[config.mk]
export PLATFORM = ihp-sg13g2
export DESIGN_NAME = class_result_filter
export DESIGN_NICKNAME = d
export VERILOG_FILES = /design/src/rtl/class_result_filter_pkg.sv /design/src/rtl/class_result_filter_cycle_timer.sv /design/src/rtl/class_result_filter.sv
export SDC_FILE = /design/constraint.sdc
export NUM_CORES = 1
export LEC_CHECK = 0
export BUFFER_PORTS_ARGS = -buffer_cell sg13g2_buf_4
export CAP_MARGIN = 15
export CORE_MARGIN = 24
export CORE_UTILIZATION = 60
export CTS_CLUSTER_DIAMETER = 30
export CTS_CLUSTER_SIZE = 4
export DETAILED_ROUTE_END_ITERATION = 7
export PLACE_DENSITY_LB_ADDON = 0.2
export SLEW_MARGIN = 40
export SYNTH_ARGS = -nofsm -noshare
export SYNTH_HDL_FRONTEND = slang
export SYNTH_SLANG_ARGS = --single-unit
[constraint.sdc]
create_clock -name clk -period 3.99 [get_ports clk]
set_clock_uncertainty 0.1 [all_clocks]
set_input_delay 0.399 -clock clk [delete_from_list [all_inputs] [get_ports clk]]
set_output_delay 0.399 -clock clk [all_outputs]
set_load 0.03 [all_outputs]
[src/rtl/class_result_filter_pkg.sv]
// Shared constants and FSM encoding for the class result filter that drives the LED code.
// The LED driver imports the same IDLE code so "all LEDs on" means the same thing on both sides.
`timescale 1ns/1ps
package class_result_filter_pkg;

  localparam int              CODE_W          = 3;
  localparam logic [CODE_W-1:0] CRF_IDLE_CODE = 3'b111;
  localparam int              CRF_NUM_CLASSES = 5;

  typedef enum logic [1:0] {
    ST_IDLE    = 2'd0,
    ST_CONFIRM = 2'd1,
    ST_HOLD    = 2'd2,
    ST_DISPLAY = 2'd3
  } state_e;

endpackage

[src/rtl/class_result_filter_cycle_timer.sv]
// Saturating up-counter with synchronous clear, count enable and a terminal-count flag at MAX-1.
`timescale 1ns/1ps
module class_result_filter_cycle_timer #(
  parameter int MAX = 8
) (
  input  logic clk,
  input  logic rst_n,
  input  logic clr,
  input  logic en,
  output logic tc
);
  localparam int W = $clog2(MAX + 1);

  logic [W-1:0] count;

  always_ff @(posedge clk or negedge rst_n) begin
    if (!rst_n)
      count <= '0;
    else if (clr)
      count <= '0;
    else if (en && count != W'(MAX))
      count <= count + W'(1);
  end

  assign tc = (count == W'(MAX - 1));

endmodule

[src/rtl/class_result_filter.sv]
// Debounces classifier results, holds each committed class for a minimum time and
// falls back to the idle LED code when the classifier goes quiet.
`timescale 1ns/1ps
module class_result_filter
  import class_result_filter_pkg::*;
#(
  parameter int                NUM_CLASSES    = CRF_NUM_CLASSES,
  parameter int                CONFIRM_CNT    = 3,
  parameter int                HOLD_CYCLES    = 50000000,
  parameter int                TIMEOUT_CYCLES = 100000000,
  parameter logic [CODE_W-1:0] IDLE_CODE      = CRF_IDLE_CODE
) (
  input  logic              clk,
  input  logic              rst_n,
  input  logic              in_valid,
  output logic              in_ready,
  input  logic [CODE_W-1:0] in_class,
  output logic [CODE_W-1:0] output_val,
  output logic              out_update
);
  localparam int MW = $clog2(CONFIRM_CNT + 1);

  state_e            state, nxt_state;
  logic [CODE_W-1:0] cand, nxt_cand, nxt_out;
  logic [MW-1:0]     match, nxt_match, match_inc;
  logic              nxt_upd, go_commit, go_idle;
  logic              hold_clr, hold_en, hold_tc;
  logic              tmo_clr, tmo_en, tmo_tc, tmo_hit;
  logic              acc, cls_ok, v_acc, i_acc, showing;

  assign acc     = in_valid & in_ready;
  assign cls_ok  = ({29'd0, in_class} < 32'(NUM_CLASSES));
  assign v_acc   = acc & cls_ok;
  assign i_acc   = acc & ~cls_ok;
  assign showing = (output_val != IDLE_CODE);

  assign hold_en = (state == ST_HOLD);
  // Silence only matters while a real class is on the LEDs.
  assign tmo_en  = (state == ST_DISPLAY || state == ST_CONFIRM) && showing;
  assign tmo_hit = tmo_en & tmo_tc;

  assign match_inc = (match >= MW'(CONFIRM_CNT)) ? match : match + MW'(1);

  class_result_filter_cycle_timer #(.MAX(HOLD_CYCLES)) u_hold_tmr (
    .clk   (clk),
    .rst_n (rst_n),
    .clr   (hold_clr),
    .en    (hold_en),
    .tc    (hold_tc)
  );

  class_result_filter_cycle_timer #(.MAX(TIMEOUT_CYCLES)) u_tmo_tmr (
    .clk   (clk),
    .rst_n (rst_n),
    .clr   (tmo_clr),
    .en    (tmo_en),
    .tc    (tmo_tc)
  );

  always_comb begin
    nxt_state = state;
    nxt_cand  = cand;
    nxt_match = match;
    nxt_out   = output_val;
    nxt_upd   = 1'b0;
    hold_clr  = 1'b0;
    tmo_clr   = 1'b0;
    go_commit = 1'b0;
    go_idle   = 1'b0;
    case (state)
      ST_IDLE: begin
        if (v_acc) begin
          nxt_cand  = in_class;
          nxt_match = MW'(1);
          if (CONFIRM_CNT == 1) go_commit = 1'b1;
          else                  nxt_state = ST_CONFIRM;
        end
      end
      ST_CONFIRM: begin
        if (v_acc) begin
          tmo_clr = 1'b1;
          if (in_class == cand) begin
            nxt_match = match_inc;
            if (match_inc >= MW'(CONFIRM_CNT)) go_commit = 1'b1;
          end else if (in_class == output_val) begin
            // Classifier went back to what is already shown: drop the candidate.
            nxt_match = '0;
            nxt_state = ST_DISPLAY;
          end else begin
            nxt_cand  = in_class;
            nxt_match = MW'(1);
            if (CONFIRM_CNT == 1) go_commit = 1'b1;
          end
        end else begin
          if (i_acc) begin
            nxt_match = '0;
            nxt_state = showing ? ST_DISPLAY : ST_IDLE;
          end
          if (tmo_hit) go_idle = 1'b1;
        end
      end
      ST_HOLD: begin
        if (hold_tc) begin
          nxt_state = ST_DISPLAY;
          tmo_clr   = 1'b1;
        end
      end
      ST_DISPLAY: begin
        if (v_acc) begin
          tmo_clr = 1'b1;
          if (in_class != output_val) begin
            nxt_cand  = in_class;
            nxt_match = MW'(1);
            if (CONFIRM_CNT == 1) go_commit = 1'b1;
            else                  nxt_state = ST_CONFIRM;
          end
        end else if (tmo_hit) begin
          go_idle = 1'b1;
        end
      end
      default: nxt_state = ST_IDLE;
    endcase

    if (go_commit) begin
      nxt_out   = in_class;
      nxt_upd   = 1'b1;
      nxt_match = '0;
      hold_clr  = 1'b1;
      nxt_state = ST_HOLD;
    end
    // A valid accept never coexists with go_idle, so accepts win over the timeout.
    if (go_idle) begin
      nxt_out   = IDLE_CODE;
      nxt_upd   = 1'b1;
      nxt_cand  = '0;
      nxt_match = '0;
      tmo_clr   = 1'b1;
      nxt_state = ST_IDLE;
    end
  end

  always_ff @(posedge clk or negedge rst_n) begin
    if (!rst_n) begin
      state      <= ST_IDLE;
      output_val <= IDLE_CODE;
      in_ready   <= 1'b0;
      out_update <= 1'b0;
      cand       <= '0;
      match      <= '0;
    end else begin
      state      <= nxt_state;
      output_val <= nxt_out;
      in_ready   <= (nxt_state != ST_HOLD);
      out_update <= nxt_upd;
      cand       <= nxt_cand;
      match      <= nxt_match;
    end
  end

endmodule

[ihp-sg13g2_excerpts/config.mk]
# Some lines of ihp-sg13g2/config.mk
# A value set with ?= is a default, which the design's own settings replace.
export DONT_USE_CELLS += \
sg13g2_lgcp_1 \
sg13g2_sighold \
sg13g2_slgcp_1 \
sg13g2_dfrbp_2
export IO_PLACER_V ?= Metal2
export IO_PLACER_H ?= Metal3
export MIN_ROUTING_LAYER    ?= Metal2
export MAX_ROUTING_LAYER    ?= Metal5
[ihp-sg13g2_excerpts/tech.lef]
# Some lines of ihp-sg13g2/lef/sg13g2_tech.lef
LAYER Metal1
  TYPE ROUTING ;
  DIRECTION HORIZONTAL ;
  PITCH 0.42 ;
  WIDTH 0.16 ;
END Metal1
LAYER Metal2
  TYPE ROUTING ;
  DIRECTION VERTICAL ;
  PITCH 0.48 ;
  WIDTH 0.20 ;
END Metal2
LAYER Metal3
  TYPE ROUTING ;
  DIRECTION HORIZONTAL ;
  PITCH 0.42 ;
  WIDTH 0.20 ;
END Metal3
LAYER Metal4
  TYPE ROUTING ;
  DIRECTION VERTICAL ;
  PITCH 0.48 ;
  WIDTH 0.20 ;
END Metal4
LAYER Metal5
  TYPE ROUTING ;
  DIRECTION HORIZONTAL ;
  PITCH 0.42 ;
  WIDTH 0.20 ;
END Metal5
# Some lines of ihp-sg13g2/lef/sg13g2_stdcell.lef
SITE CoreSite
  CLASS CORE ;
  SIZE 0.48 BY 3.78 ;
END CoreSite
[ihp-sg13g2_excerpts/setRC.tcl]
# Some lines of ihp-sg13g2/setRC.tcl
# Resistance in kohm and capacitance in pF, per um of wire. Final timing uses extracted values instead.
set_layer_rc -layer Metal2 -resistance 2.53519E-03 -capacitance 1.69121E-04
set_layer_rc -layer Metal3 -resistance 1.54329E-03 -capacitance 1.82832E-04
set_layer_rc -layer Metal4 -resistance 6.31424E-04 -capacitance 1.66454E-04
set_layer_rc -layer Metal5 -resistance 6.84051E-04 -capacitance 8.57431E-05
set_wire_rc -signal -resistance 2.07259E-03 -capacitance 1.73072E-04
set_wire_rc -clock -resistance 2.48603E-03 -capacitance 1.44812E-04
[ihp-sg13g2_excerpts/cells.lib]
/* Excerpt of the cell library that the flow read, with its values unchanged. Cells: for some kinds
   of gate, the type with the most instances after synthesis of run 1. It also covers part of the
   worst setup path after synthesis of run 1. Delay tables are given for some arcs of that path.
   Everything else is left out. */
/* ihp-sg13g2/lib/sg13g2_stdcell_typ_1p20V_25C.lib */
library (sg13g2_stdcell_typ_1p20V_25C) {
  delay_model : table_lookup;
  capacitive_load_unit (1,pf);
  leakage_power_unit : "1pW";
  time_unit : "1ns";
  voltage_unit : "1V";
  input_threshold_pct_fall : 50;
  input_threshold_pct_rise : 50;
  nom_temperature : 25;
  nom_voltage : 1.2;
  output_threshold_pct_fall : 50;
  output_threshold_pct_rise : 50;
  slew_lower_threshold_pct_fall : 20;
  slew_lower_threshold_pct_rise : 20;
  slew_upper_threshold_pct_fall : 80;
  slew_upper_threshold_pct_rise : 80;
  operating_conditions (sg13g2_stdcell_typ_1p20V_25C) {
    process : 1;
    temperature : 25;
    voltage : 1.2;
  }
  lu_table_template (TIMING_DELAY_7x7ds1) {
    variable_1 : input_net_transition;
    variable_2 : total_output_net_capacitance;
  }
  cell (sg13g2_buf_2) {
    area : 9.072;
    pin (X) {
      direction : "output";
      function : "A";
      timing () {
        related_pin : "A";
        timing_sense : positive_unate;
        timing_type : combinational;
        cell_rise (TIMING_DELAY_7x7ds1) {
          index_1 ("0.0186, 0.0966, 0.174, 0.3294, 0.6408, 1.263, 2.5074");
          index_2 ("0.001, 0.0468, 0.078, 0.1296, 0.216, 0.36, 0.6");
          values ( \
            "0.0560683, 0.126202, 0.169967, 0.241918, 0.362315, 0.562233, 0.895548", \
            "0.0935084, 0.164723, 0.20844, 0.280341, 0.400506, 0.601202, 0.934418", \
            "0.117733, 0.190429, 0.234213, 0.306203, 0.42641, 0.626761, 0.960431", \
            "0.152792, 0.229717, 0.272788, 0.344359, 0.46425, 0.664215, 0.997503", \
            "0.200937, 0.287749, 0.330368, 0.401223, 0.520785, 0.719891, 1.05289", \
            "0.26609, 0.368462, 0.411913, 0.48229, 0.601108, 0.800279, 1.13212", \
            "0.354724, 0.48041, 0.528316, 0.600564, 0.719995, 0.917843, 1.24889" \
          );
        }
      }
    }
    pin (A) {
      direction : "input";
      capacitance : 0.00261926;
    }
  }
  cell (sg13g2_dfrbpq_1) {
    area : 48.9888;
    cell_leakage_power : 510.516;
    pin (Q) {
      direction : "output";
      function : "IQ";
    }
    pin (CLK) {
      direction : "input";
      capacitance : 0.00276968;
    }
    pin (D) {
      direction : "input";
      capacitance : 0.00141962;
    }
    pin (RESET_B) {
      direction : "input";
      capacitance : 0.00508666;
    }
    ff (IQ,IQN) {
      clear : "RESET_B'";
      clocked_on : "CLK";
      next_state : "D";
    }
  }
  cell (sg13g2_nand3_1) {
    area : 9.072;
    cell_leakage_power : 87.1848;
    pin (Y) {
      direction : "output";
      function : "!(A*B*C)";
    }
    pin (A) {
      direction : "input";
      capacitance : 0.00287977;
    }
    pin (B) {
      direction : "input";
      capacitance : 0.00300949;
    }
    pin (C) {
      direction : "input";
      capacitance : 0.00297917;
    }
  }
  cell (sg13g2_nor2_1) {
    area : 7.2576;
    cell_leakage_power : 82.9235;
    pin (Y) {
      direction : "output";
      function : "!(A+B)";
    }
    pin (A) {
      direction : "input";
      capacitance : 0.00304068;
    }
    pin (B) {
      direction : "input";
      capacitance : 0.00291906;
    }
  }
  cell (sg13g2_nor4_1) {
    area : 10.8864;
    pin (Y) {
      direction : "output";
      function : "!(A+B+C+D)";
      timing () {
        related_pin : "C";
        timing_sense : negative_unate;
        timing_type : combinational;
        cell_rise (TIMING_DELAY_7x7ds1) {
          index_1 ("0.0186, 0.0966, 0.174, 0.3294, 0.6408, 1.263, 2.5074");
          index_2 ("0.001, 0.0234, 0.039, 0.0648, 0.108, 0.18, 0.3");
          values ( \
            "0.0976314, 0.364548, 0.54786, 0.850522, 1.35733, 2.20188, 3.60953", \
            "0.121566, 0.390387, 0.574334, 0.877756, 1.38513, 2.22972, 3.63807", \
            "0.138547, 0.414868, 0.598958, 0.902999, 1.41077, 2.25563, 3.66303", \
            "0.163263, 0.464243, 0.65016, 0.954189, 1.46602, 2.3075, 3.71508", \
            "0.196513, 0.553397, 0.750414, 1.06015, 1.56927, 2.41505, 3.82401", \
            "0.248166, 0.692321, 0.918785, 1.25439, 1.78005, 2.62844, 4.03674", \
            "0.331906, 0.897811, 1.17703, 1.5711, 2.1554, 3.04668, 4.46944" \
          );
        }
      }
    }
    pin (A) {
      direction : "input";
      capacitance : 0.00298675;
    }
    pin (B) {
      direction : "input";
      capacitance : 0.003003;
    }
    pin (C) {
      direction : "input";
      capacitance : 0.00297233;
    }
    pin (D) {
      direction : "input";
      capacitance : 0.00283259;
    }
  }
  cell (sg13g2_xnor2_1) {
    area : 14.5152;
    cell_leakage_power : 194.767;
    pin (Y) {
      direction : "output";
      function : "!(A^B)";
    }
    pin (A) {
      direction : "input";
      capacitance : 0.00562179;
    }
    pin (B) {
      direction : "input";
      capacitance : 0.00508831;
    }
  }
}
**Word level (Yosys, flattened, before mapping)**

Cells that the tools add are included.

- Add/subtract/negate cells: 3
- Magnitude comparators: 3
- Equal/unequal tests: 22
- Muxes and demuxes: 50
- Bitwise operators: 5
- Reduce and logical (&&, ||, !) cells: 13

Operators with widths:

| operator | number |
|---|---|
| 2-to-1 mux 27 bit | 2 |
| 2-to-1 mux 26 bit | 2 |
| 2-to-1 mux 2 bit | 20 |
| adder 27 x 1 -> 27 bit (second input constant) | 1 |
| equality test 27 bit (second input constant) | 1 |
| 2-to-1 mux 3 bit | 9 |
| != test 27 bit (second input constant) | 1 |
| adder 26 x 1 -> 26 bit (second input constant) | 1 |
| equality test 26 bit (second input constant) | 1 |
| != test 26 bit (second input constant) | 1 |
| != test 3 bit (second input constant) | 6 |
| 2-to-1 mux 1 bit | 13 |
| case mux 3 bit (3 select lines) | 1 |
| != test 4 bit (second input constant) | 2 |
| case mux 2 bit (4 select lines) | 1 |
| AND reduction 7 bit | 1 |
| equality test 3 bit | 2 |
| case mux 2 bit (3 select lines) | 1 |
| nonzero test 2 bit | 3 |
| != test 5 bit (second input constant) | 1 |
| AND reduction 5 bit | 1 |
| nonzero test 5 bit | 1 |
| AND 1 bit | 4 |
| equality test 2 bit (second input constant) | 2 |
| other kinds (15) | 18 |

- Flip-flop bits (word level): 65
- Word-level logic and storage cells: 104

**Depth between registers and ports, before layout**

Gate-level depths: netlist of run 1.

- Depth after elaboration: 10
- Mapped depth: 9

**By module**

A second synthesis of run 1 with hierarchy kept.

- Cells, all modules: 403
- Area total of the unflattened synthesis: 6,626.2 µm²

By module, submodules not included:

| module | instances | cells an instance | area an instance (µm²) | sequential area each (µm²) |
|---|---|---|---|---|
| class_result_filter_cycle_timer (u_tmo_tmr) | 1 | 169 | 2,801.4 | 1,322.7 |
| class_result_filter_cycle_timer (u_hold_tmr) | 1 | 140 | 2,413.2 | 1,273.7 |
| class_result_filter | 1 | 94 | 1,411.6 | 587.9 |

**Worst setup path before layout of run 1**

OpenSTA, ideal clock, no wires.

- Kind: input to register
- Start point: in in_class[1]
- End point: reg output_val[0]
- Setup time: 0.120 ns
- Arrival time: 1.253 ns
- Data required time: 3.770 ns
- Path slack: 2.516 ns
- Stages: 8
- Path buffers: 3
- Path through: o21ai_1 > buf_2 > nand3_1 > buf_4 > nor4_1 > buf_2 > mux2_1 > nor2_1

- Longest elaborated chain between the ends: 5
- Elaborated cells between the ends (all ways): 10

Ends and longest elaborated chain:

| item | RTL line | text |
|---|---|---|
| from (decl) | class_result_filter.sv:17 | `input logic [CODE_W-1:0] in_class,` |
| < comparator 3 bit or equality test 3 bit (tied branches) | class_result_filter.sv:32, class_result_filter.sv:82 |  |
| AND 1 bit or 2-to-1 mux 1 bit (tied branches) | class_result_filter.sv:33, class_result_filter.sv:82 |  |
| 2-to-1 mux 1 bit (on tied branches) | class_result_filter.sv:109, class_result_filter.sv:80 |  |
| 2-to-1 mux 1 bit (on tied branches) | - |  |
| 2-to-1 mux 3 bit or nonzero test 2 bit (tied branches) | - |  |
| to (signal assigned) | class_result_filter.sv:152 | `output_val <= nxt_out;` |
| to (decl) | class_result_filter.sv:18 | `output logic [CODE_W-1:0] output_val,` |

Parallel ways exist; a longest one is shown, timed or not.
A chain may end at the register's enable or synchronous reset.

**Worst setup path after layout of run 1**

- Start point: reg state[0]
- End point: reg u_tmo_tmr.count[1]

- Longest elaborated chain between the ends: 9
- Elaborated cells between the ends (all ways): 15

Ends and longest elaborated chain:

| item | RTL line | text |
|---|---|---|
| from (decl) | class_result_filter.sv:23 | `state_e state, nxt_state;` |
| from (signal assigned) | class_result_filter.sv:151 | `state <= nxt_state;` |
| equality test 2 bit or equality test 2 x 1 -> 1 bit (tied branches) | class_result_filter.sv:39, class_result_filter.sv:70 |  |
| logical OR 1 bit | class_result_filter.sv:39 | `assign tmo_en = (state == ST_DISPLAY \|\| state == ST_CONFIRM) && showing;` |
| logical AND 1 bit | class_result_filter.sv:39 |  |
| AND 1 bit | class_result_filter.sv:40 | `assign tmo_hit = tmo_en & tmo_tc;` |
| 2-to-1 mux 1 bit | class_result_filter.sv:99, class_result_filter.sv:117 |  |
| 2-to-1 mux 1 bit | class_result_filter.sv:109 | `if (v_acc) begin` |
| 2-to-1 mux 1 bit | - |  |
| 2-to-1 mux 1 bit | class_result_filter.sv:132 | `if (go_idle) begin` |
| 2-to-1 mux 27 bit or nonzero test 2 bit (tied branches) | - |  |
| to (signal assigned) | class_result_filter_cycle_timer.sv:22 | `count <= count + W'(1);` |
| to (decl) | class_result_filter_cycle_timer.sv:14 | `logic [W-1:0] count;` |

Parallel ways exist; a longest one is shown, timed or not.

**Cells and area after synthesis of run 1, for the excerpt's cell types**

Cells by type:

| cell | number | area (µm²) |
|---|---|---|
| dfrbpq_1 | 65 | 3,184.3 |
| nor2_1 | 40 | 290.3 |
| xnor2_1 | 34 | 493.5 |
| nand3_1 | 24 | 217.7 |
| nor4_1 | 21 | 228.6 |
| buf_2 | 6 | 54.4 |
| other types (25) | 220 | 2,404.1 |
| all cells | 410 | 6,872.9 |

**Worst setup path after synthesis of run 1, arc by arc**

OpenSTA, ideal clock, no wires.

- Kind: input to register
- Arrival at the input port: 0.3990 ns

Arcs:

| cell | timing arc | edge in and out | slew at the input (ns) | load capacitance (pF) | arc delay (ns) |
|---|---|---|---|---|---|
| o21ai_1 | A1->Y | fall->rise | 0.0000 | 0.0027 | 0.0716 |
| buf_2 | A->X | rise->rise | 0.0620 | 0.0260 | 0.1154 |
| nand3_1 | B->Y | rise->fall | 0.0646 | 0.0036 | 0.0846 |
| buf_4 | A->X | fall->fall | 0.0589 | 0.0218 | 0.0963 |
| nor4_1 | C->Y | fall->rise | 0.0328 | 0.0027 | 0.1218 |
| buf_2 | A->X | rise->rise | 0.1123 | 0.0343 | 0.1505 |
| mux2_1 | S->X | rise->fall | 0.0815 | 0.0028 | 0.1710 |
| nor2_1 | B->Y | fall->rise | 0.0370 | 0.0014 | 0.0433 |

- Arrival time: 1.2535 ns
- Data required time: 3.7696 ns
- Path slack: 2.5161 ns

==> results of run 1 <==
-- sequential cells by signal, summed over array words and instances (netlist names) --
name	cells
cand	3
in_ready	1
match	2
out_update	1
output_val	3
state	2
u_hold_tmr.count	26
u_tmo_tmr.count	27
-- power by group through the flow --
stage	Clock, uW	Sequential [uW]	Combinational [uW]
after floorplan	0	1000	244
after global placement	0	1010	269
after detailed placement	0	1020	273
after CTS	517	1010	276
after global routing	547	1020	313
final	506	1010	278
-- cells by family (layout without fill, tap and decap cells) --
group                  after synthesis  after routing  synth area share (%)
buffers and inverters               48             87                  7.18
XOR/XNOR                            52             52                  11.0
flip-flops                          65             65                  46.3
multiplexers                         7              7                  1.85
AND/OR/NAND/NOR                    216            216                  30.4
AO/OA/AOI/OAI                       22             22                  3.25
-- per-stage QoR --
stage,cell area (um^2),std cells
2_1_floorplan,6870,410
3_3_place_gp,6820,417
3_5_place_dp,6820,417
6_report,7290,449
4_1_cts,7290,449
5_1_grt,7290,449
-- area by class of cell --
cell class / count / area [um^2] / area share, %
Clock buffer: 17 / 392 / 5.38
Inverter: 19 / 103 / 1.42
Clock inverter: 15 / 81.6 / 1.12
Multi-Input combinational cell: 297 / 3200 / 43.8
Timing Repair Buffer: 36 / 334 / 4.58
Sequential cell: 65 / 3180 / 43.7
-- cell usage in the layout (no fill, tap or decap) --
master    synthesis  routed
dfrbpq_1         65      65
nor2_1           40      40
inv_1            19      34
xnor2_1          34      34
buf_1            12      26
nand2_1          24      24
nand3_1          24      24
nand4_1          22      22
nor4_1           21      21
nor2_2           20      20
xor2_1           18      18
nor3_1           16      16
buf_8             3      16
and4_1           11      11
buf_4             6      11
and2_1           10      10
a21oi_1           9       9
o21ai_1           8       8
mux2_1            7       7
nor2b_1           6       6
and3_1            6       6
nand2b_1          5       5
or4_1             5       5
a221oi_1          3       3
or2_1             2       2
or3_1             2       2
a21o_1            2       2
nor4_2            1       1
nand3b_1          1       1
-- path summary, 6_finish.rpt --
kind                              from                   end  slack [ps]  cells past startpoint
max in group asynchronous        rst_n               cand[1]        2750                      5
max reg2reg                   state[0]    u_tmo_tmr.count[1]        1900                      7
max                           state[0]    u_tmo_tmr.count[1]        1900                      7
min reg2reg                    cand[2]               cand[2]         220                      2
min                              rst_n  u_hold_tmr.count[12]         160                      1
min in group clk           in_class[1]               cand[1]         160                      3
-- per-layer routing --
| metal | share of wire (%) | GRT usage, % |
|---|---|---|
| Metal4 | 2.9 | 0.0380 |
| Metal2 | 52 | 15.3 |
| Metal5 | 0 | 0 |
| Metal3 | 45 | 10.0 |
==> results.yml, run 1 <==
outcome:
  outcome: "complete, but fails checks"
  violations: "fanout limit"
logic_synthesis:
  synth_flop_cell: "dfrbpq_1"
  synthCells: 410
  yosysWarnings: 1
  synth_top_cell_area_share_pct: 46.3
  yosysMostFrequentCell: "dfrbpq_1"
  yosysTopAreaCell: "dfrbpq_1"
  synth_cell_types: 31
  synth.avg_cell_area_um2: 16.8
  synth_nets: 416
  synth_area_um2: 6870
  ys_top_cells_by_count: "65 x dfrbpq_1, 40 x nor2_1, 34 x xnor2_1"
  yosysSeqAreaShare_pct: 46.3
  synth_area_leaders: "dfrbpq_1 46%, xnor2_1 7.2%, nor2_1 4.2%"
  synth-seq-cells: 65
sta:
  relSlewSlack_pct: 80.6
  finalCriticalPeriod_ps: 2090
  fmax_mhz: 479
  rsz0062_at_grt: "false"
  finalSetupViolCount: 0
  fin_setup_tns_ps: 0
  drv_fanout: 1
  period_share_pct: 52.4
  tightestPinTransition_ps: 485
  fin_ws_ps: 1900
  finalHoldViolCount: 0
  slew_viol_final: 0
  holdWs_ps: 164
cts:
  ctsHoldBuffers: 0
  path_clk_slew_ps: 30
  ctsResizeCount: 0
  cts_tree: "done"
  cts_max_level: 4
  cts_buffer_depth: 2
  cts_root_buf: "buf_4"
  numCtsBuffers: 17
  clock-sinks: 65
  postCtsSetupBuffers: 0
  clock_latency_ps: 330
floorplanning:
  start_util_pct: 63.2
  rows: 27
  die_w_um: 155
  num_tap_cells: 0
  core-area_um2: 10900
  die-area_um2: 24000
  io-pin-count: 11
  die_h_um: 155
worst_setup_path:
  cpMostUsedCell: "buf_1"
  cp-end-kind: "register"
  path_max_fanout: 7
  cp_slowest_cell: "nand4_1"
  cp_top_family: "simple AND/OR/NAND/NOR gates"
  critPathKind: "register to register"
  worstPathCellList: "and4_1, nand4_1, or4_1, nand3_1, buf_1, buf_1, nor2_1"
  cp-start-kind: "register"
  required_ps: 4100
  cp.arrival_ps: 2200
  path_buf_inv: 2
  critPathMaxStageDelay_ps: 430
detailed_routing:
  avgViaCountPerCell: 6.32
  drt_wl_total_mm: 10.2
  dr_wl_metal4_um: 297
  drt_iter0_drc: 121
  route.vias.total: 2836
  drtAntennaViolNets: 0
  route.detailed.drc: 0
  metal2_length_mm: 5.24
  drt_first_pass_iters: 4
  wl_per_cell_um: 22.6
  wl_metal3_mm: 4.63
global_routing:
  grt_max_degree: 17
  antenna_found_initial: 0
  grt_first_pass_wirelength_mm: 17.5
  grt_pass1_vias: 2968
  groute.usage.overall_pct: 6.20
  overflow: 0
power:
  clkPwrFrac_pct: 28.3
  internal_power_uw: 1390
  switching_share_pct: 22.7
  finalPower_uw: 1790
  switching_power_uw: 407
  seq_power_share_pct: 56.3
  leakagePower_uw: 0.261
  power_density_nw_per_um2: 246
  vdd_drop_max_mv: 3.73
  comb_power_share_pct: 15.5
placed_design:
  pre_cts_slack_ps: 1800
  gp_congestion: 0.483
  port_buffers: 10
  dp_hpwl_mm: 7.51
final_layout:
  diodes: 0
  fill_cells: 538
  area_delta_synth_final_pct: 6.07
  fin_util_pct: 67.0
  final_nets: 442
  drive_gt1_share_pct: 10.7
hold_path:
  hold_path_class: "input port to asynchronous set/reset pin"
run:
  max-cap-violations: 0
No activity file was read; power rests on OpenSTA's default activity.
==> run 2, diff against run 1 <==
--- a/config.mk
+++ b/config.mk
@@ -5,6 +5,7 @@
 export SDC_FILE = /design/constraint.sdc
 export NUM_CORES = 1
 export LEC_CHECK = 0
+export ABC_AREA = 1
 export BUFFER_PORTS_ARGS = -buffer_cell sg13g2_buf_4
 export CAP_MARGIN = 15
 export CORE_MARGIN = 24
==> constraint.sdc (replaced) <==
create_clock -name clk -period 2.1 [get_ports clk]
set_clock_uncertainty 0.1 [all_clocks]
set_input_delay 0.21 -clock clk [delete_from_list [all_inputs] [get_ports clk]]
set_output_delay 0.21 -clock clk [all_outputs]
set_load 0.03 [all_outputs]
==> results.yml, run 2 <==
outcome:
  outcome: "complete, but fails checks"
  violations: "fanout limit"
floorplanning:
  die-area_um2: 23200
  start_util_pct: 63.8
  die_h_um: 152
  rows: 26
  num_tap_cells: 0
  core-area_um2: 10200
  io-pin-count: 11
  die_w_um: 152
power:
  leakagePower_uw: 0.225
  vdd_drop_max_mv: 6.29
  power_density_nw_per_um2: 511
cts:
  cts_max_level: 4
  path_clk_slew_ps: 30
  clock_latency_ps: 330
  clock-sinks: 65
  cts_buffer_depth: 2
  numCtsBuffers: 17
  cts_tree: "done"
  cts_root_buf: "buf_4"
  ctsResizeCount: 0
logic_synthesis:
  yosysTopAreaCell: "dfrbpq_1"
  synth_area_leaders: "dfrbpq_1 49%, nor2_1 8.7%, nand2_1 7.9%"
  synth_top_cell_area_share_pct: 48.8
  synthCells: 467
  synth_nets: 473
  yosysWarnings: 1
  yosysMostFrequentCell: "nor2_1"
  ys_top_cells_by_count: "78 x nor2_1, 71 x nand2_1, 65 x dfrbpq_1"
  synth-seq-cells: 65
  synth_cell_types: 29
  synth_flop_cell: "dfrbpq_1"
  synth_area_um2: 6530
  synth.avg_cell_area_um2: 14.0
  yosysSeqAreaShare_pct: 48.8
worst_setup_path:
  crit_path_start: "u_tmo_tmr.count[0]"
  r2r_start: "u_tmo_tmr.count[0]"
  cp-start-kind: "register"
  required_ps: 2210
  cp-end-kind: "register"
  path_max_fanout: 8
  cp.arrival_ps: 1860
  critPathKind: "register to register"
global_routing:
  grt_max_degree: 17
  antenna_found_initial: 0
  groute.usage.overall_pct: 6.58
  grt_pass1_vias: 3265
  overflow: 0
  grt_first_pass_wirelength_mm: 18.3
placed_design:
  gp_congestion: 0.456
  port_buffers: 10
  placed_area_um2: 6770
  dp_hpwl_mm: 7.99
detailed_routing:
  drt_first_pass_iters: 4
  avgViaCountPerCell: 6.02
  wl_per_cell_um: 19.9
  route.vias.total: 3184
  drt_wl_total_mm: 10.5
  drtAntennaViolNets: 0
  route.detailed.drc: 0
  drt_iter0_drc: 118
final_layout:
  fin_util_pct: 71.4
  finish.instance_area_um2: 7310
  final_nets: 522
  final_common_cell: "nor2_1"
  drive_gt1_share_pct: 11.3
  final_cell_mix: "78 x nor2_1, 74 x inv_1, 71 x nand2_1, 65 x dfrbpq_1, 33 x nor3_1"
  fill_cells: 491
  area_delta_synth_final_pct: 11.9
  largestRegisters: "u_tmo_tmr.count: 27 flops, u_hold_tmr.count: 26 flops"
  top_register: "u_tmo_tmr.count"
  diodes: 0
  largest_reg_flops: 27
sta:
  finalHoldViolCount: 0
  relSlewSlack_pct: 90.3
  drv_fanout: 1
  period_share_pct: 83.3
  rsz0062_at_grt: "false"
  finalSetupViolCount: 0
  slew_viol_final: 0
  finalCriticalPeriod_ps: 1750
  fmax_mhz: 572
  fin_setup_tns_ps: 0
  tightestPinTransition_ps: 242
hold_path:
  hold_path_class: "input port to register"
  hp-start: "in_valid"
run:
  max-cap-violations: 0
-- run 2: cell count changes after synthesis, moves of 11 or more --
cell and delta:
nand2_1 +47, inv_1 +40, nor2_1 +38, xnor2_1 -30, a21oi_1 +19, nor4_1 -19, nor3_1 +17, o21ai_1 +17
nand4_1 -16, nor2_2 -16, xor2_1 -15, nand2_2 +14, and4_1 -11, buf_1 -11
-- run 2: path summary, 6_finish.rpt --
kind / end / slack [ps] / cells after the start
max: u_tmo_tmr.count[17] / 350 / 11
min: match[0] / 200 / 6
max reg2reg: u_tmo_tmr.count[17] / 350 / 11
min reg2reg: u_tmo_tmr.count[15] / 200 / 2
max in group asynchronous: u_hold_tmr.count[3] / 950 / 5
min in group asynchronous: u_tmo_tmr.count[16] / 370 / 2
-- run 2: kinds of logic (layout without fill, tap and decap cells) --
group / after synthesis / after routing / share of synthesized area, %
xor+xnor: 7 / 7 / 1.56
buf+inv: 69 / 131 / 6.44
compound gates: 56 / 56 / 8.00
flops: 65 / 65 / 48.8
simple gates: 270 / 270 / 35.3
-- run 2: critical path: stages, from the launching register on --
cell	delay [ps]
dfrbpq_1	200
nand2_2	80
nor2_2	100
nand3_1	170
nor2_2	110
nand3_1	210
nand3_1	150
buf_1	190
nand2_2	100
nor2b_1	100
nor2_1	60
nor2_1	50
-- run 2: per-layer routing --
metal | track usage (%) | vias to the layer above | wire length (um)
Metal5 | 0 | - | 0
Metal4 | 0.193 | 0 | 446
Metal3 | 9.89 | 73 | 4430
Metal2 | 17.1 | 1445 | 5640
Metal1 | - | 1666 | -
-- run 2: what timing repair did --
| action | 4_1_cts | 5_1_grt |
|---|---|---|
| hold endpoints to repair | 10 | 0 |
| hold buffers | 4 | 0 |
| endpoints found under the setup margin | 0 | 0 |
| setup buffers | 0 | 0 |
-- run 2: per-stage QoR --
step | total power (uW) | setup WS [ps] | hold slack (ps) | std cells
after floorplan | 2580 | 726 | 170 | 467
after global placement | 2770 | 415 | 179 | 493
after detailed placement | 2790 | 375 | 189 | 493
after CTS | 3750 | 355 | 177 | 529
after global routing | 3930 | 128 | 214 | 529
final | 3740 | 350 | 198 | 529
-- run 2: power by group --
group          internal (uW)  total (uW)  switching (uW)
clock network            594         953             359
registers               1980        2100             123
logic                    247         679             432
-- run 2: final cells by class --
class | instances | area, um^2 | share of cell area, %
Clock inverter | 15 | 81.6 | 1.12
Inverter | 64 | 361 | 4.94
Multi-Input combinational cell | 333 | 2930 | 40.0
Sequential cell | 65 | 3180 | 43.5
Timing Repair Buffer | 35 | 367 | 5.01
Clock buffer | 17 | 392 | 5.36
==> run 3, diff against run 2 <==
--- a/config.mk
+++ b/config.mk
@@ -9,7 +9,7 @@
 export BUFFER_PORTS_ARGS = -buffer_cell sg13g2_buf_4
 export CAP_MARGIN = 15
 export CORE_MARGIN = 24
-export CORE_UTILIZATION = 60
+export CORE_UTILIZATION = 55
 export CTS_CLUSTER_DIAMETER = 30
 export CTS_CLUSTER_SIZE = 4
 export DETAILED_ROUTE_END_ITERATION = 7
==> constraint.sdc (replaced) <==
create_clock -name clk -period 1.6 [get_ports clk]
set_clock_uncertainty 0.1 [all_clocks]
set_input_delay 0.16 -clock clk [delete_from_list [all_inputs] [get_ports clk]]
set_output_delay 0.16 -clock clk [all_outputs]
set_load 0.03 [all_outputs]
==> results.yml, run 3 (same netlist as run 2, synthesis figures left out) <==
outcome:
  outcome: "complete, but fails checks"
  violations: "fanout limit"
worst_setup_path:
  cp-start-kind: "register"
  r2r_start: "u_tmo_tmr.count[21]"
  cp.arrival_ps: 1600
  rr_endpoint: "match[0]"
  rrSetupSlack_ps: 100
  path_max_fanout: 8
  critPathKind: "register to register"
  cp-end-kind: "register"
  worstRegToRegCells: 13
  required_ps: 1700
final_layout:
  diodes: 0
  fin_util_pct: 65.6
  final_nets: 547
  instances_no_fill: 554
  drive_gt1_share_pct: 13.5
  largestRegisters: "u_tmo_tmr.count: 27 flops, u_hold_tmr.count: 26 flops"
  final_common_cell: "nor2_1"
  final_cell_mix: "75 x nor2_1, 74 x inv_1, 70 x nand2_1, 61 x dfrbpq_1, 40 x buf_1"
  top_register: "u_tmo_tmr.count"
  largest_reg_flops: 27
  area_delta_synth_final_pct: 15.7
  fill_cells: 584
placed_design:
  gp_congestion: 0.469
  port_buffers: 10
  dp_hpwl_mm: 8.27
  dp_cells: 504
power:
  vdd_drop_max_mv: 7.07
  finalPower_uw: 4960
  leakagePower_uw: 0.291
  power_density_nw_per_um2: 656
floorplanning:
  die_h_um: 157
  die_w_um: 157
  rows: 28
  die-area_um2: 24600
  core-area_um2: 11500
  start_util_pct: 56.6
  io-pin-count: 11
  num_tap_cells: 0
sta:
  holdWs_ps: 129
  finalSetupViolCount: 0
  relSlewSlack_pct: 90.7
  period_share_pct: 93.7
  slew_viol_final: 0
  fmax_mhz: 667
  fin_setup_tns_ps: 0
  finalHoldViolCount: 0
  finalCriticalPeriod_ps: 1500
  drv_fanout: 1
  tightestPinTransition_ps: 234
cts:
  clock-sinks: 65
  numCtsBuffers: 17
  cts_root_buf: "buf_4"
  cts_buffer_depth: 2
  path_clk_slew_ps: 30
  cts_tree: "done"
  cts_max_level: 4
  clock_latency_ps: 330
detailed_routing:
  drt_first_pass_iters: 4
  drt_iter0_drc: 262
  drt_wl_total_mm: 11.1
  route.vias.total: 3313
  route.detailed.drc: 0
  avgViaCountPerCell: 5.98
  wl_per_cell_um: 20.0
  drtAntennaViolNets: 0
global_routing:
  grt_pass1_vias: 3228
  overflow: 0
  groute.usage.overall_pct: 6.53
  global_route.usage.metal3_pct: 8.97
  metal2_usage_pct: 18.0
  grt_first_pass_wirelength_mm: 18.5
  grt_max_degree: 17
  use_metal4_pct: 0.262
  busiest_layer: "Metal2"
  antenna_found_initial: 0
hold_path:
  hp-start: "in_valid"
  hold_path_depth: 7
  min_delay_worst_endpoint: "match[1]"
  hold_path_class: "input port to register"
run:
  max-cap-violations: 0
==> run 3: repair_timing <==
action	in CTS	in global routing
hold buffers	4	0
endpoints found under the setup margin	1	42
hold endpoints to repair	8	0
resized for setup	0	16
pin swaps	1	8
setup buffers	1	13
==> run 3: worst max-delay path by stage <==
| stage | from | end | slack, ps | cells after the start |
|---|---|---|---|---|
| floorplan | in_ready | u_hold_tmr.count[21] | 230 | 11 |
| global placement | in_class[1] | u_hold_tmr.count[21] | 90 | 11 |
| detailed placement | u_tmo_tmr.count[0] | output_val[1] | 20 | 10 |
| CTS | u_tmo_tmr.count[21] | match[0] | 9 | 13 |
| global route | u_tmo_tmr.count[21] | u_tmo_tmr.count[14] | -30 | 12 |
| finish | u_tmo_tmr.count[21] | match[0] | 100 | 13 |
==> run 3: routing by layer <==
layer | routed length [um] | up-vias
Metal5 | 0 | -
Metal4 | 586 | 0
Metal3 | 4260 | 109
Metal2 | 6220 | 1484
Metal1 | - | 1720
==> run 3: cell type report <==
class | instances | area (um^2) | area share, %
flip-flops and latches | 65 | 3190 | 42.2
multi-input cells | 333 | 2950 | 39.1
repair buffers | 60 | 581 | 7.68
clock buffers | 17 | 392 | 5.18
inverters | 64 | 361 | 4.78
clock inverters | 15 | 81.6 | 1.08
==> run 3: report_power, final <==
part / switching (uW) / internal (uW) / total (uW)
clock network: 477 / 781 / 1260
logic: 580 / 356 / 935
registers: 159 / 2610 / 2760
total: 1220 / 3740 / 4960
==> run 3: worst max-delay path, stage by stage, from the launching register on <==
cell and delay, ps:
dfrbpq_2 200, nand2_2 70, nor3_2 130, nand2_2 90, nor2_2 80, buf_1 100
nand3_1 110, buf_2 120, buf_4 100, nand2_1 50, o21ai_1 80, nand2_2 50
nand2_1 50, o21ai_1 40
==> run 3: per-stage QoR <==
step,setup slack [ps],instance area [um^2]
floorplan,226,6530
global placement,93.7,6870
detailed placement,20.9,6870
CTS,9.35,7420
global route,-32.8,7560
finish,101,7560
